**src/rtl/inst_fetch_unit.sv**
```systemverilog
// Instruction fetch front-end.
//
// Walks the instruction ROM from start_addr to end_addr (inclusive, wrapping
// modulo 2^ADDR_W) and queues the returned words in a DEPTH-entry prefetch
// FIFO. The FIFO head goes to the execute stage over a valid/ready handshake.
//
// Ports:
//   clk, rst_n            clock, asynchronous active-low reset
//   start                 begin a run (accepted only when idle)
//   start_addr, end_addr  run address range, sampled on an accepted start
//   halt_req              abort the run, flush the FIFO, return to idle
//   imem_en, imem_addr    ROM read strobe / address
//   imem_rdata            ROM data, valid one cycle after imem_en
//   ir_out, ir_valid      FIFO head word and its valid flag
//   ir_ready              consumer accepts ir_out this cycle
//   pc                    next address to fetch
//   busy                  run in progress (fetching or draining)
//   done                  one-cycle pulse when the last word of a run is accepted
module inst_fetch_unit #(
  parameter int unsigned ADDR_W = 8,
  parameter int unsigned DEPTH  = 4
) (
  input  logic              clk,
  input  logic              rst_n,
  input  logic              start,
  input  logic [ADDR_W-1:0] start_addr,
  input  logic [ADDR_W-1:0] end_addr,
  input  logic              halt_req,
  output logic              imem_en,
  output logic [ADDR_W-1:0] imem_addr,
  input  logic [31:0]       imem_rdata,
  output logic [31:0]       ir_out,
  output logic              ir_valid,
  input  logic              ir_ready,
  output logic [ADDR_W-1:0] pc,
  output logic              busy,
  output logic              done
);

  localparam int unsigned PtrW = (DEPTH > 1) ? $clog2(DEPTH) : 1;
  localparam int unsigned CntW = PtrW + 1;

  typedef enum logic [1:0] {StIdle, StFetch, StDrain} state_e;

  state_e            state_q, state_d;
  logic [ADDR_W-1:0] pc_q, pc_d;
  logic [ADDR_W-1:0] end_q, end_d;
  logic              inflight_q, inflight_d;
  logic [CntW-1:0]   count_q, count_d;
  logic [PtrW-1:0]   rd_ptr_q, rd_ptr_d;
  logic [PtrW-1:0]   wr_ptr_q, wr_ptr_d;
  logic [31:0]       fifo_q [DEPTH];
  logic [31:0]       fifo_d [DEPTH];

  logic            issue;
  logic            push;
  logic            pop;
  logic [CntW-1:0] occupancy;

  // Datapath handshakes and outputs.
  always_comb begin
    // Slots already promised to a read in flight count as occupied, so the
    // FIFO can never overflow when the data lands.
    occupancy = count_q + CntW'(inflight_q);
    issue     = (state_q == StFetch) && !halt_req && (occupancy < CntW'(DEPTH));
    // Data returning during a halt belongs to the aborted run.
    push      = inflight_q && !halt_req;
    ir_valid  = (count_q != '0);
    pop       = ir_valid && ir_ready;
    ir_out    = fifo_q[rd_ptr_q];
    imem_en   = issue;
    imem_addr = pc_q;
    pc        = pc_q;
    busy      = (state_q != StIdle);
    // Last word of the run: nothing else queued or on its way back.
    done      = (state_q == StDrain) && !halt_req && pop && !inflight_q &&
                (count_q == CntW'(1));
  end

  // FIFO bookkeeping.
  always_comb begin
    fifo_d     = fifo_q;
    count_d    = count_q;
    rd_ptr_d   = rd_ptr_q;
    wr_ptr_d   = wr_ptr_q;
    inflight_d = issue;

    if (push) begin
      fifo_d[wr_ptr_q] = imem_rdata;
      wr_ptr_d         = wr_ptr_q + PtrW'(1);
    end
    if (pop) begin
      rd_ptr_d = rd_ptr_q + PtrW'(1);
    end
    case ({push, pop})
      2'b10:   count_d = count_q + CntW'(1);
      2'b01:   count_d = count_q - CntW'(1);
      default: count_d = count_q;
    endcase

    if (halt_req && (state_q != StIdle)) begin
      count_d    = '0;
      rd_ptr_d   = '0;
      wr_ptr_d   = '0;
      inflight_d = 1'b0;
    end
  end

  // Run control.
  always_comb begin
    state_d = state_q;
    pc_d    = pc_q;
    end_d   = end_q;

    unique case (state_q)
      StIdle: begin
        // A simultaneous halt request cancels the start.
        if (start && !halt_req) begin
          state_d = StFetch;
          pc_d    = start_addr;
          end_d   = end_addr;
        end
      end
      StFetch: begin
        if (halt_req) begin
          state_d = StIdle;
        end else if (issue) begin
          pc_d = pc_q + ADDR_W'(1);
          if (pc_q == end_q) begin
            state_d = StDrain;
          end
        end
      end
      StDrain: begin
        if (halt_req || done) begin
          state_d = StIdle;
        end
      end
      default: state_d = StIdle;
    endcase
  end

  always_ff @(posedge clk or negedge rst_n) begin
    if (!rst_n) begin
      state_q    <= StIdle;
      pc_q       <= '0;
      end_q      <= '0;
      inflight_q <= 1'b0;
      count_q    <= '0;
      rd_ptr_q   <= '0;
      wr_ptr_q   <= '0;
      for (int i = 0; i < int'(DEPTH); i++) begin
        fifo_q[i] <= '0;
      end
    end else begin
      state_q    <= state_d;
      pc_q       <= pc_d;
      end_q      <= end_d;
      inflight_q <= inflight_d;
      count_q    <= count_d;
      rd_ptr_q   <= rd_ptr_d;
      wr_ptr_q   <= wr_ptr_d;
      fifo_q     <= fifo_d;
    end
  end

endmodule

```
**config.mk**
```make
export PLATFORM = ihp-sg13g2
export DESIGN_NAME = inst_fetch_unit
export DESIGN_NICKNAME = d
export VERILOG_FILES = /design/src/rtl/inst_fetch_unit.sv
export SDC_FILE = /design/constraint.sdc
export NUM_CORES = 1
export LEC_CHECK = 0
export ABC_AREA = 1
export BUFFER_PORTS_ARGS = -buffer_cell sg13g2_buf_2
export CORE_MARGIN = 17
export CORE_UTILIZATION = 33
export DETAILED_ROUTE_END_ITERATION = 6
export SYNTH_ARGS = -nofsm -noshare
export SYNTH_HDL_FRONTEND = slang
export SYNTH_SLANG_ARGS = --single-unit
export TNS_END_PERCENT = 30
```
**constraint.sdc**
```tcl
create_clock -name clk -period 2.5 [get_ports clk]
set_clock_uncertainty 0.05 [all_clocks]
set_input_delay 0.125 -clock clk [delete_from_list [all_inputs] [get_ports clk]]
set_output_delay 0.125 -clock clk [all_outputs]
set_load 0.02 [all_outputs]
```
=== Yosys cells after proc, flatten, opt, wreduce, memory -nomap -nowiden ===
Cells that the tools add are included.

* $add $sub $neg: 6
* Order comparisons: 4
* Equality and inequality tests: 12
* Muxes and demuxes: 23
* Bitwise operators: 2
* Reduce and logical (&&, ||, !) cells: 24

{| class="wikitable"
|+ Operators by type and width
! kind !! count
|-
| 128-bit bitwise mux || 1
|-
| 32-bit 2-to-1 mux || 3
|-
| 32-bit binary-select mux with 2-bit select || 1
|-
| 32-bit demux with 2-bit select || 1
|-
| 8-bit 2-to-1 mux || 3
|-
| 2-bit 2-to-1 mux || 9
|-
| 8-bit one-hot mux with 2 select lines || 1
|-
| 1-bit logical AND || 11
|-
| 8-bit by 1-bit adder with 8-bit output, second input constant || 1
|-
| 8-bit equality test || 1
|-
| 4-bit AND reduction || 2
|-
| 2-bit nonzero test || 4
|-
| 3-bit >= comparator, second input constant || 2
|-
| 2-bit inequality test, second input constant || 3
|-
| 2-bit inverter with 3-bit output || 2
|-
| 2-bit one-hot mux with 3 select lines || 1
|-
| 3-bit one-hot mux with 2 select lines || 1
|-
| 3-bit nonzero test || 2
|-
| 2-bit by 1-bit adder with 2-bit output, second input constant || 2
|-
| 2-bit by 1-bit equality test with 1-bit output, second input constant || 2
|-
| 2-bit equality test, second input constant || 2
|-
| 3-bit by 1-bit adder with 3-bit output || 1
|-
| 3-bit by 1-bit adder with 3-bit output, second input constant || 1
|-
| 3-bit by 1-bit equality test with 1-bit output, second input constant || 1
|-
| other kinds (12) || 13
|}

* Register bits after elaboration: 154
* Bits of input ports: 53
* Output and inout port bits: 52

=== Longest topological paths before layout ===
Gate-level depths: netlist of the first run.

* Depth in word-level cells: 8
* Depth in mapped cells: 9
* Mapped depth without buffers: 9

=== Worst setup path after synthesis of the first run ===
OpenSTA, ideal clock, no wires.

* Path type: reg-to-reg
* From: register pc_q[0], in the netlist imem_addr[0]
* To: register pc_q[7], in the netlist imem_addr[7]
* Setup time: 0.119 ns
* Arrival: 0.861 ns
* Slack: 1.470 ns
* Stages on the path, launching flop included: 8
* Path buffers: 0
* Clock period less this slack: 1.030 ns
* Path through: dfrbpq_1 nand3_1 nor3_2 nand3_1 nand2_1 nand3_1 nand2_1 nand2_1

* Longest elaborated chain between the ends: 4

{| class="wikitable"
|+ Ends and longest elaborated chain
! item !! RTL line !! text
|-
| from (decl) || 46 || <nowiki>logic [ADDR_W-1:0] pc_q, pc_d;</nowiki>
|-
| from (signal assigned) || 157 || <nowiki>pc_q <= pc_d;</nowiki>
|-
| 8-bit by 1-bit adder with 8-bit output || 128 || <nowiki>pc_d = pc_q + ADDR_W'(1);</nowiki>
|-
| 8-bit 2-to-1 mux || 127 || <nowiki>end else if (issue) begin</nowiki>
|-
| 8-bit 2-to-1 mux || 125 || <nowiki>if (halt_req) begin</nowiki>
|-
| 8-bit one-hot mux with 2 select lines || 115 || <nowiki>unique case (state_q)</nowiki>
|}

Every way passes these cells. The select of a mux whose other input is x is not followed.
A chain may end at the register's enable or synchronous reset.

=== Final worst setup path of the first run ===
* From: register rd_ptr_q[0]
* To: output ir_out[19]

* Longest elaborated chain between the ends: 4

{| class="wikitable"
|+ Ends and longest elaborated chain
! item !! RTL line !! text
|-
| from (decl) || 50 || <nowiki>logic [PtrW-1:0] rd_ptr_q, rd_ptr_d;</nowiki>
|-
| from (signal assigned) || 161 || <nowiki>rd_ptr_q <= rd_ptr_d;</nowiki>
|-
| 2-bit inverter with 3-bit output (not written as such) || 70 || <nowiki>ir_out = fifo_q[rd_ptr_q];</nowiki>
|-
| 32-bit binary-select mux with 2-bit select || 70 ||
|-
| 32-bit 2-to-1 mux (not written as such) (2 in series) || 70 ||
|-
| to (decl) || 32 || <nowiki>output logic [31:0] ir_out,</nowiki>
|}

Every way passes these cells. The select of a mux whose other input is x is not followed.

==> results of run 1 <==
## kinds of logic after synthesis
family	count (synthesis)
mux	7
compound gates	249
flops	154
buf+inv	127
xor+xnor	5
simple gates	293
## layout make-up
class,instances,area [sq um]
Clock inverter,6,32.66
Timing Repair Buffer,255,2508
Inverter,65,366.5
Multi-Input combinational cell,554,4752
Sequential cell,154,7544
Clock buffer,49,1504
Fill cell,2415,22540
## state kept, by name, indices dropped and copies added, names as in the netlist
| register | flops |
|---|---|
| count_q | 3 |
| end_q | 8 |
| fifo_q | 128 |
| imem_addr | 8 |
| inflight_q | 1 |
| rd_ptr_q | 2 |
| state_q | 2 |
| wr_ptr_q | 2 |
## layer usage
metal	up-vias	track usage (%)	part of all wire (%)	wire length, um
Metal5	-	0	0	0
Metal4	0	0.07928	1.9	520
Metal1	3373	-	-	-
Metal3	91	11.35	47	12780
Metal2	2922	15.60	51	13840
## worst max-delay path: stages (launching register included)
cell      delay, ns
dfrbpq_1       0.18
buf_1          0.15
buf_1          0.18
buf_1          0.16
buf_1          0.19
buf_1          0.19
a21oi_1        0.10
a22oi_1        0.10
buf_2          0.12
## cells in the final DEF, fill, tap and decap left out, drive strengths merged
| cell type | netlist | routed |
|---|---|---|
| nand3 | 15 | 15 |
| dfrbpq | 154 | 154 |
| dlygate4sd3 | 0 | 51 |
| xnor2 | 5 | 5 |
| o21ai | 148 | 148 |
| mux2 | 7 | 7 |
| nor3 | 6 | 6 |
| nand2b | 5 | 5 |
| nor4 | 1 | 1 |
| and2 | 1 | 1 |
| nor2b | 4 | 4 |
| nand2 | 242 | 242 |
| nand4 | 3 | 3 |
| buf | 62 | 253 |
| nor2 | 16 | 16 |
| a22oi | 33 | 33 |
| inv | 65 | 71 |
| a21oi | 68 | 68 |
## stage by stage
step / hold slack, ns / utilization (%) / cell area [sq um]
2_1_floorplan: 0.1720 / - / 13240
6_report: 0.06688 / 42.57 / 16710
4_1_cts: 0.04551 / 42.57 / 16710
3_3_place_gp: 0.2274 / 36.53 / 14340
3_5_place_dp: 0.2313 / 36.53 / 14340
5_1_grt: 0.06358 / 42.57 / 16710
## path summary, 6_finish.rpt
path,startpoint,end,slack [ns],cells past startpoint
worst min-delay path,start,end_q[3],0.07,5
max in group asynchronous,rst_n,fifo_q[2],1.67,4
worst max register to register,inflight_q,fifo_q[2],1.02,7
min in group asynchronous,rst_n,fifo_q[26],0.11,2
worst min register to register,fifo_q[41],fifo_q[41],0.24,2
worst max-delay path,rd_ptr_q[0],ir_out[19],0.58,8
## timing repair
| action | CTS | global route |
|---|---|---|
| hold buffers | 51 | 0 |
| setup buffers | 0 | 0 |
| hold endpoints to repair | 147 | 0 |
## power breakdown
group / internal, mW / total (mW) / switching [mW]
logic: 0.866 / 2.27 / 1.41
clock network: 1.90 / 2.76 / 0.851
registers: 4.44 / 4.76 / 0.319
total: 7.21 / 9.79 / 2.58
==> metrics.md, run 1 <==
| Metric | Value |
|---|---|
| Clock Pin Slew Worst Setup and Hold Paths | `0.03 ns` |
| Post-DR vias/cell | `5.897` |
| Top-count cell post-synth | `nand2_1` |
| Share of cells above drive strength 1 | `15.70%` |
| Kind of critical path | `flip-flop to output pin` |
| Initial core utilization | `33.73%` |
| Final period util | `76.75%` |
| Max-slew violation count | `0` |
| Max_cap viols | `0` |
| Cell area after synthesis | `13,240 sq um` |
| Post_cts resized | `0` |
| Synth Instances | `835` |
| Clk sinks | `154` |
| Detailed Route WL | `27,140 um` |
| Largest area contributor in the synthesized netlist | `dfrbpq_1` |
| Core area | `39,250 sq um` |
| Final worst slack | `0.5813 ns` |
| Pre-antenna DRT Iters | `4` |
| Mux cell area share after synthesis | `0.9595%` |
| Hold WC Path Type | `primary input to flip-flop` |
| Area fraction in compound gates after synthesis | `17.51%` |
| GRT Total Usage | `6.654%` |
| Mapped Nets | `888` |
| Post-route DRC | `0` |
| Port bufs | `104` |
| Global route overflow | `0` |
| Ys flop type | `dfrbpq_1` |
| Unrepaired setup endpoints after global routing | `false` |
| Clock Tree Buf Depth | `3` |
| CTS Root Buffer Type | `buf_8` |
| Drt first-iter violations | `285` |
| Final non-filler cell total | `1,083` |
| Xor and xnor fraction of the mapped netlist area | `0.5483%` |
| Pleak | `1510 nW` |
| DIE AREA | `54,890 sq um` |
| GPL Wtd Cong | `0.4790` |
| Worst-Skew Late Latency | `0.37 ns` |
| Number of synthesized register bits | `154` |
| Pre-CTS WS | `0.9881 ns` |
| Antenna cells | `0` |
| Final hold vios | `0` |
| Maximum operating frequency | `0.5212 GHz` |
| WP data required | `2.33 ns` |
| Peak supply drop | `0.008924 V` |
| Final #Nets | `1,132` |
| Post-synthesis sequential area ratio | `57.00%` |
| Initial antenna violation count | `0` |
| Synth unique cells | `25` |
| Area grow syn2layout | `26.21%` |
| Synth top cells by count | `nand2_1 (238), dfrbpq_1 (154), o21ai_1 (148)` |
| Crit start category | `flip-flop` |
| Final setup viols | `0` |
| FP Rows | `52` |
| CTS H-Tree Depth | `5` |
| Worst Max-Slew Pin Slew | `0.3440 ns` |
| Vias | `6,386` |
| Share of the synthesized area in the top cell type | `57.00%` |
| First-pass GRT wire length | `43,080 um` |
| WP data arrival | `1.74 ns` |
| Top cells by area, synth | `dfrbpq_1 (57%), nand2_1 (13%), o21ai_1 (10%)` |
| Main combinational cell family by area after synthesis | `compound AO/OA/AOI/OAI gates` |
| Failing checks | `max-fanout violations` |
| Die X | `234.3 um` |
| Final Power | `9.790 mW` |
| CTS tree | `done` |
| Post-DRT Antenna Nets | `0` |
| Num tapcells | `0` |
| Final min period | `1.919 ns` |
| Worst rel slew slack | `86.28%` |
| Die Y | `234.3 um` |
| IO Count | `105` |
| WL per Instance | `25.06 um` |
| Power density over the cells | `586.0 nW/um^2` |
| Critical Path End Type | `output pin` |
| Max-fanout violation count | `1` |
| Number of buffers created by CTS | `49` |
| Biggest fanout along the worst timing path | `8` |
| Largest net degree at the start of global routing | `17` |
| Setup TNS | `0 ns` |
| Post-DP HPWL | `20,310 um` |
| Post-synthesis simple-gate area fraction | `16.87%` |
| Syn. warnings | `1` |
| Via count of the first global-routing pass | `6,657` |
| Status | `finished with violations` |
| Dpl cells | `977` |
| Syn Area/Cell | `15.85 sq um` |
Note: power is estimated with default switching activity, not from simulation.
==> run 2: changes to the inputs <==
- clock period: 2.5 -> 1.68 ns (I/O delays scaled with it)
==> run 2 against run 1 <==
The run still ends with max-fanout violations unresolved. Global-route usage down 0.054 points. Final area up 0.76%. Die area unchanged. Non-clock buffer count up 11. Final cell count up 1.0%. Routed wire length up 1.4%. Sequential power up 49%. Clock power up 49%. Critical path type unchanged. Critical endpoint is now ir_out[14].
==> metrics.md, run 2 (synthesis gave the netlist of run 1 again) <==
| Metric | Value |
|---|---|
| Critical Path End Type | `output pin` |
| Routed wl Metal4 | `562 um` |
| Vias | `6,398` |
| Initial core utilization | `33.73%` |
| CTS tree | `done` |
| Most common cell after layout, fill and taps aside | `nand2_1` |
| R2R Setup Slk | `0.23 ns` |
| GPL Wtd Cong | `0.4847` |
| Post-route DRC | `0` |
| Fin Hold WS | `0.03456 ns` |
| WP data required | `1.55 ns` |
| Final min period | `1.514 ns` |
| FP Rows | `52` |
| Setup TNS | `0 ns` |
| Max-fanout violation count | `1` |
| Final non-filler cell total | `1,094` |
| Metal4 usage | `0.1824%` |
| Initial antenna violation count | `0` |
| Largest delay contributor family on the critical path | `buffers and inverters` |
| Kind of critical path | `flip-flop to output pin` |
| WP data arrival | `1.38 ns` |
| Share of cells above drive strength 1 | `16.91%` |
| Final Power | `14.59 mW` |
| Post-place instance area | `14,440 sq um` |
| Die Y | `234.3 um` |
| Detailed Route WL | `27,530 um` |
| WL per Instance | `25.17 um` |
| Maximum operating frequency | `0.6606 GHz` |
| Max-slew violation count | `0` |
| Status | `finished with violations` |
| Clk sinks | `154` |
| Area grow syn2layout | `27.17%` |
| GRT Total Usage | `6.599%` |
| Via count of the first global-routing pass | `6,696` |
| Core Util, Final | `42.89%` |
| Max_cap viols | `0` |
| Power density over the cells | `866.6 nW/um^2` |
| Reg2reg end | `state_q[1]` |
| DIE AREA | `54,890 sq um` |
| First-pass GRT wire length | `42,630 um` |
| Postcts setup bufs | `0` |
| Hold WC Path Type | `primary input to asynchronous set/reset pin` |
| Post-route cell area | `16,830 sq um` |
| Antenna cells | `0` |
| Metal3 wire len | `12,920 um` |
| Core area | `39,250 sq um` |
| Global route overflow | `0` |
| Most frequent cells in the layout | `nand2_1 (238), dfrbpq_1 (154), o21ai_1 (148)` |
| Crit start category | `flip-flop` |
| Pre-antenna DRT Iters | `4` |
| Number of buffers created by CTS | `49` |
| Pleak | `1509 nW` |
| Worst Max-Slew Pin Slew | `0.3598 ns` |
| CP bufs+invs | `4` |
| Largest net degree at the start of global routing | `17` |
| WL Metal2 | `14,050 um` |
| CTS Root Buffer Type | `buf_8` |
| Most frequent CP cell | `buf_2` |
| Final period util | `90.10%` |
| Final hold vios | `0` |
| Final worst slack | `0.1663 ns` |
| Gr busiest metal | `Metal2` |
| Crit Reg-Reg Startpoint | `imem_addr[5]` |
| Clock Pin Slew Worst Setup and Hold Paths | `0.03 ns` |
| Grt Metal2 use | `15.13%` |
| Peak supply drop | `0.01372 V` |
| Die X | `234.3 um` |
| Final setup viols | `0` |
| Worst-Skew Late Latency | `0.36 ns` |
| Metal3 GRT Util | `11.45%` |
| Failing checks | `max-fanout violations` |
| Worst R2R Path Depth | `9` |
| Dpl cells | `987` |
| Reg with most FFs | `fifo_q` |
| Pre-CTS WS | `0.2924 ns` |
| Post-DP HPWL | `20,160 um` |
| Critical path cell sequence | `buf_2, buf_2, buf_1, a21oi_1, a22oi_1, buf_2` |
| Crit-path slowest cell | `dfrbpq_1` |
| Worst rel slew slack | `85.65%` |
| CTS H-Tree Depth | `5` |
| CP max stage delay | `0.23 ns` |
| Final #Nets | `1,143` |
| Unrepaired setup endpoints after global routing | `false` |
| IO Count | `105` |
| Clock Tree Buf Depth | `3` |
| Post-DR vias/cell | `5.848` |
| Num tapcells | `0` |
| Post-DRT Antenna Nets | `0` |
| Port bufs | `104` |
| Biggest fanout along the worst timing path | `8` |
| Max reg flops | `128` |
| Drt first-iter violations | `310` |
[run 2: cell count changes in the layout (fill, tap and decap cells not counted)]
cell	previous run	this run
buf_2	107	118
buf_1	97	94
buf_4	0	2
inv_1	66	64
inv_2	4	6
dlygate4sd3_1	51	52
[run 2: cell type report]
| class | count | area (sq um) |
|---|---|---|
| fillers | 2392 | 22420 |
| flip-flops and latches | 154 | 7544 |
| multi-input cells | 554 | 4752 |
| repair buffers | 266 | 2631 |
| clock buffers | 49 | 1504 |
| inverters | 65 | 370.1 |
| clock inverters | 6 | 32.66 |
[run 2: worst max-delay path by stage]
stage	start	to	slack, ns	cells after the start
CTS	rd_ptr_q[0]	ir_out[14]	0.06	6
detailed placement	inflight_q	fifo_q[15]	0.29	6
global placement	inflight_q	fifo_q[88]	0.32	6
floorplan	imem_addr[0]	imem_addr[7]	0.65	7
global route	rd_ptr_q[1]	ir_out[16]	0.04	5
finish	rd_ptr_q[0]	ir_out[14]	0.17	6
[run 2: report_power, final]
part           switching, mW  internal [mW]
logic                   2.08           1.30
registers              0.490           6.61
clock network           1.27           2.83
total                   3.84           10.7
[run 2: repair_timing]
item,in CTS,in global routing
hold endpoints to repair,150,0
resized for setup,0,5
setup endpoints to repair,0,14
hold buffers,52,0
[run 2: metal layers]
metal / vias to the layer above / share of wire (%)
Metal1: 3393 / -
Metal2: 2917 / 51
Metal3: 88 / 47
Metal4: 0 / 2.0
Metal5: - / 0
==> run 3: changes to the inputs <==
- BUFFER_PORTS_ARGS: -buffer_cell sg13g2_buf_2 -> not set
- DONT_BUFFER_PORTS: not set -> 1
- clock period: 1.68 -> 1.8 ns (I/O delays scaled with it)
==> run 3 against run 2 <==
The flow finishes with violations (negative hold slack, max-fanout violations). Global-route usage barely moved. Non-clock buffer count fell by 105. First-iteration DRC count fell by 15%. Worst setup slack got worse by 0.027 ns. Sequential cell count did not move. Final cell count fell by 9.6%. Clock power fell by 6.6%. Worst hold slack got worse by 0.19 ns. Via count fell by 5.5%. Sequential share of layout area rose by 2.4 points. Critical path type is now flip-flop to flip-flop. Largest cell class unchanged.
==> metrics.md, run 3 (synthesis gave the netlist of run 1 again) <==
| Metric | Value |
|---|---|
| Setup TNS | `0 ns` |
| Post-DRT Antenna Nets | `0` |
| Post-DP HPWL | `18,570 um` |
| IO Count | `105` |
| Via count of the first global-routing pass | `6,310` |
| Final setup viols | `0` |
| Routed wl Metal4 | `269 um` |
| Final #Nets | `1,038` |
| Internal Power | `9.835 mW` |
| CTS H-Tree Depth | `5` |
| Max-slew violation count | `0` |
| DIE AREA | `54,890 sq um` |
| Pre-antenna DRT Iters | `4` |
| CTS Root Buffer Type | `buf_8` |
| Power density over the cells | `834.9 nW/um^2` |
| Status | `finished with violations` |
| Vias | `6,047` |
| Final period util | `92.29%` |
| Pleak | `1552 nW` |
| Postcts setup bufs | `0` |
| Max_cap viols | `0` |
| WL per Instance | `28.08 um` |
| Post-DR vias/cell | `6.114` |
| Clock Tree Buf Depth | `3` |
| Max-fanout violation count | `2` |
| Initial antenna violation count | `0` |
| CTS tree | `done` |
| Drt first-iter violations | `265` |
| Unrepaired setup endpoints after global routing | `false` |
| Initial core utilization | `33.73%` |
| Metal3 wire len | `13,120 um` |
| Sequential power share | `50.2%` |
| Clk pwr share | `28.7%` |
| Combinational Power Share | `21.1%` |
| Final min period | `1.661 ns` |
| Biggest fanout along the worst timing path | `5` |
| Most common cell after layout, fill and taps aside | `nand2_1` |
| Antenna cells | `0` |
| Num tapcells | `0` |
| Kind of critical path | `flip-flop to flip-flop` |
| Worst-Skew Late Latency | `0.37 ns` |
| Post-route DRC | `0` |
| Most frequent cells in the layout | `nand2_1 (238), dfrbpq_1 (154), o21ai_1 (148)` |
| Sw Pwr | `3.516 mW` |
| Switching Share | `26.33%` |
| Worst rel slew slack | `82.32%` |
| Core area | `39,250 sq um` |
| Crit Reg-Reg Startpoint | `imem_addr[3]` |
| GPL Wtd Cong | `0.4883` |
| FP Rows | `52` |
| Share of cells above drive strength 1 | `8.797%` |
| Fin Hold WS | `-0.1597 ns` |
| Final hold vios | `87` |
| Maximum operating frequency | `0.6020 GHz` |
| First-pass GRT wire length | `42,250 um` |
| GRT Total Usage | `6.648%` |
| Detailed Route WL | `27,770 um` |
| WP data arrival | `1.86 ns` |
| WL Metal2 | `14,370 um` |
| WP data required | `2.00 ns` |
| Die Y | `234.3 um` |
| Global route overflow | `0` |
| Area grow syn2layout | `20.81%` |
| Peak supply drop | `0.01605 V` |
| Number of buffers created by CTS | `49` |
| Crit start category | `flip-flop` |
| Clk sinks | `154` |
| Die X | `234.3 um` |
| Max reg flops | `128` |
| Hold WC Path Type | `primary input to asynchronous set/reset pin` |
| Clock Pin Slew Worst Setup and Hold Paths | `0.03 ns` |
| Largest net degree at the start of global routing | `111` |
| Critical Path End Type | `flip-flop` |
| Reg with most FFs | `fifo_q` |
| Failing checks | `negative hold slack, max-fanout violations` |
| Port bufs | `0` |
| CP Launch Point | `imem_addr[3]` |
| Worst Max-Slew Pin Slew | `0.4432 ns` |
[run 3: cell types whose count changed in the layout (fill, tap and decap cells not counted)]
| cell | change |
|---|---|
| buf_4 | +3 |
| buf_1 | -17 |
| inv_1 | +1 |
| dlygate4sd3_1 | +9 |
| buf_2 | -100 |
| inv_2 | -1 |
[run 3: worst paths after layout]
check,cells past startpoint,slack [ns],end
worst min-delay path,0,-0.16,fifo_q[9]
max in group asynchronous,4,0.77,fifo_q[99]
min in group clk,2,0.18,end_q[2]
worst min register to register,2,0.24,fifo_q[21]
worst max register to register,9,0.14,state_q[1]
worst max-delay path,9,0.14,state_q[1]
[run 3: cell type report]
| cell class | count | area, sq um |
|---|---|---|
| Clock buffer | 49 | 1504 |
| Clock inverter | 6 | 32.66 |
| Fill cell | 2421 | 23260 |
| Inverter | 65 | 368.3 |
| Multi-Input combinational cell | 554 | 4752 |
| Sequential cell | 154 | 7544 |
| Timing Repair Buffer | 161 | 1791 |
[run 3: critical path, cell delays in order, from the launching register on]
cell,delay [ns]
dfrbpq_1,0.32
inv_1,0.17
nand2_1,0.07
nand4_1,0.17
nor2_1,0.09
nand2_1,0.06
nor2_1,0.09
nand3_1,0.08
dlygate4sd3_1,0.40
nand2_1,0.04
[run 3: through the flow]
stage | util, % | worst slack [ns] | power [mW] | cell area [sq um] | instances
after floorplan | - | 0.7696 | 8.536 | 13240 | 835
after global placement | 34.15 | 0.3216 | 9.404 | 13400 | 866
after detailed placement | 34.15 | 0.3065 | 9.454 | 13400 | 866
after CTS | 40.52 | 0.07171 | 13.41 | 15910 | 980
after global routing | 40.75 | 0.01228 | 14.00 | 15990 | 989
final | 40.75 | 0.1389 | 13.35 | 15990 | 989
[run 3: power groups by stage]
stage	Sequential (mW)	Combinational [mW]	Clock [mW]
final	6.70	2.82	3.83
after global routing	6.79	3.17	4.04
after CTS	6.71	2.84	3.86
after detailed placement	6.73	2.73	0
after global placement	6.72	2.69	0
after floorplan	6.55	1.99	0
[run 3: layer usage]
| metal | GRT usage [%] | share of wire [%] | vias up |
|---|---|---|---|
| Metal5 | 0 | 0.040 | - |
| Metal1 | - | - | 3179 |
| Metal3 | 11.47 | 47 | 62 |
| Metal2 | 15.50 | 52 | 2804 |
| Metal4 | 0 | 0.97 | 2 |
[run 3: timing repair]
action	CTS	global route
hold endpoints to repair	195	6
hold buffers	59	2
resized for setup	0	2
endpoints found under the setup margin	0	14
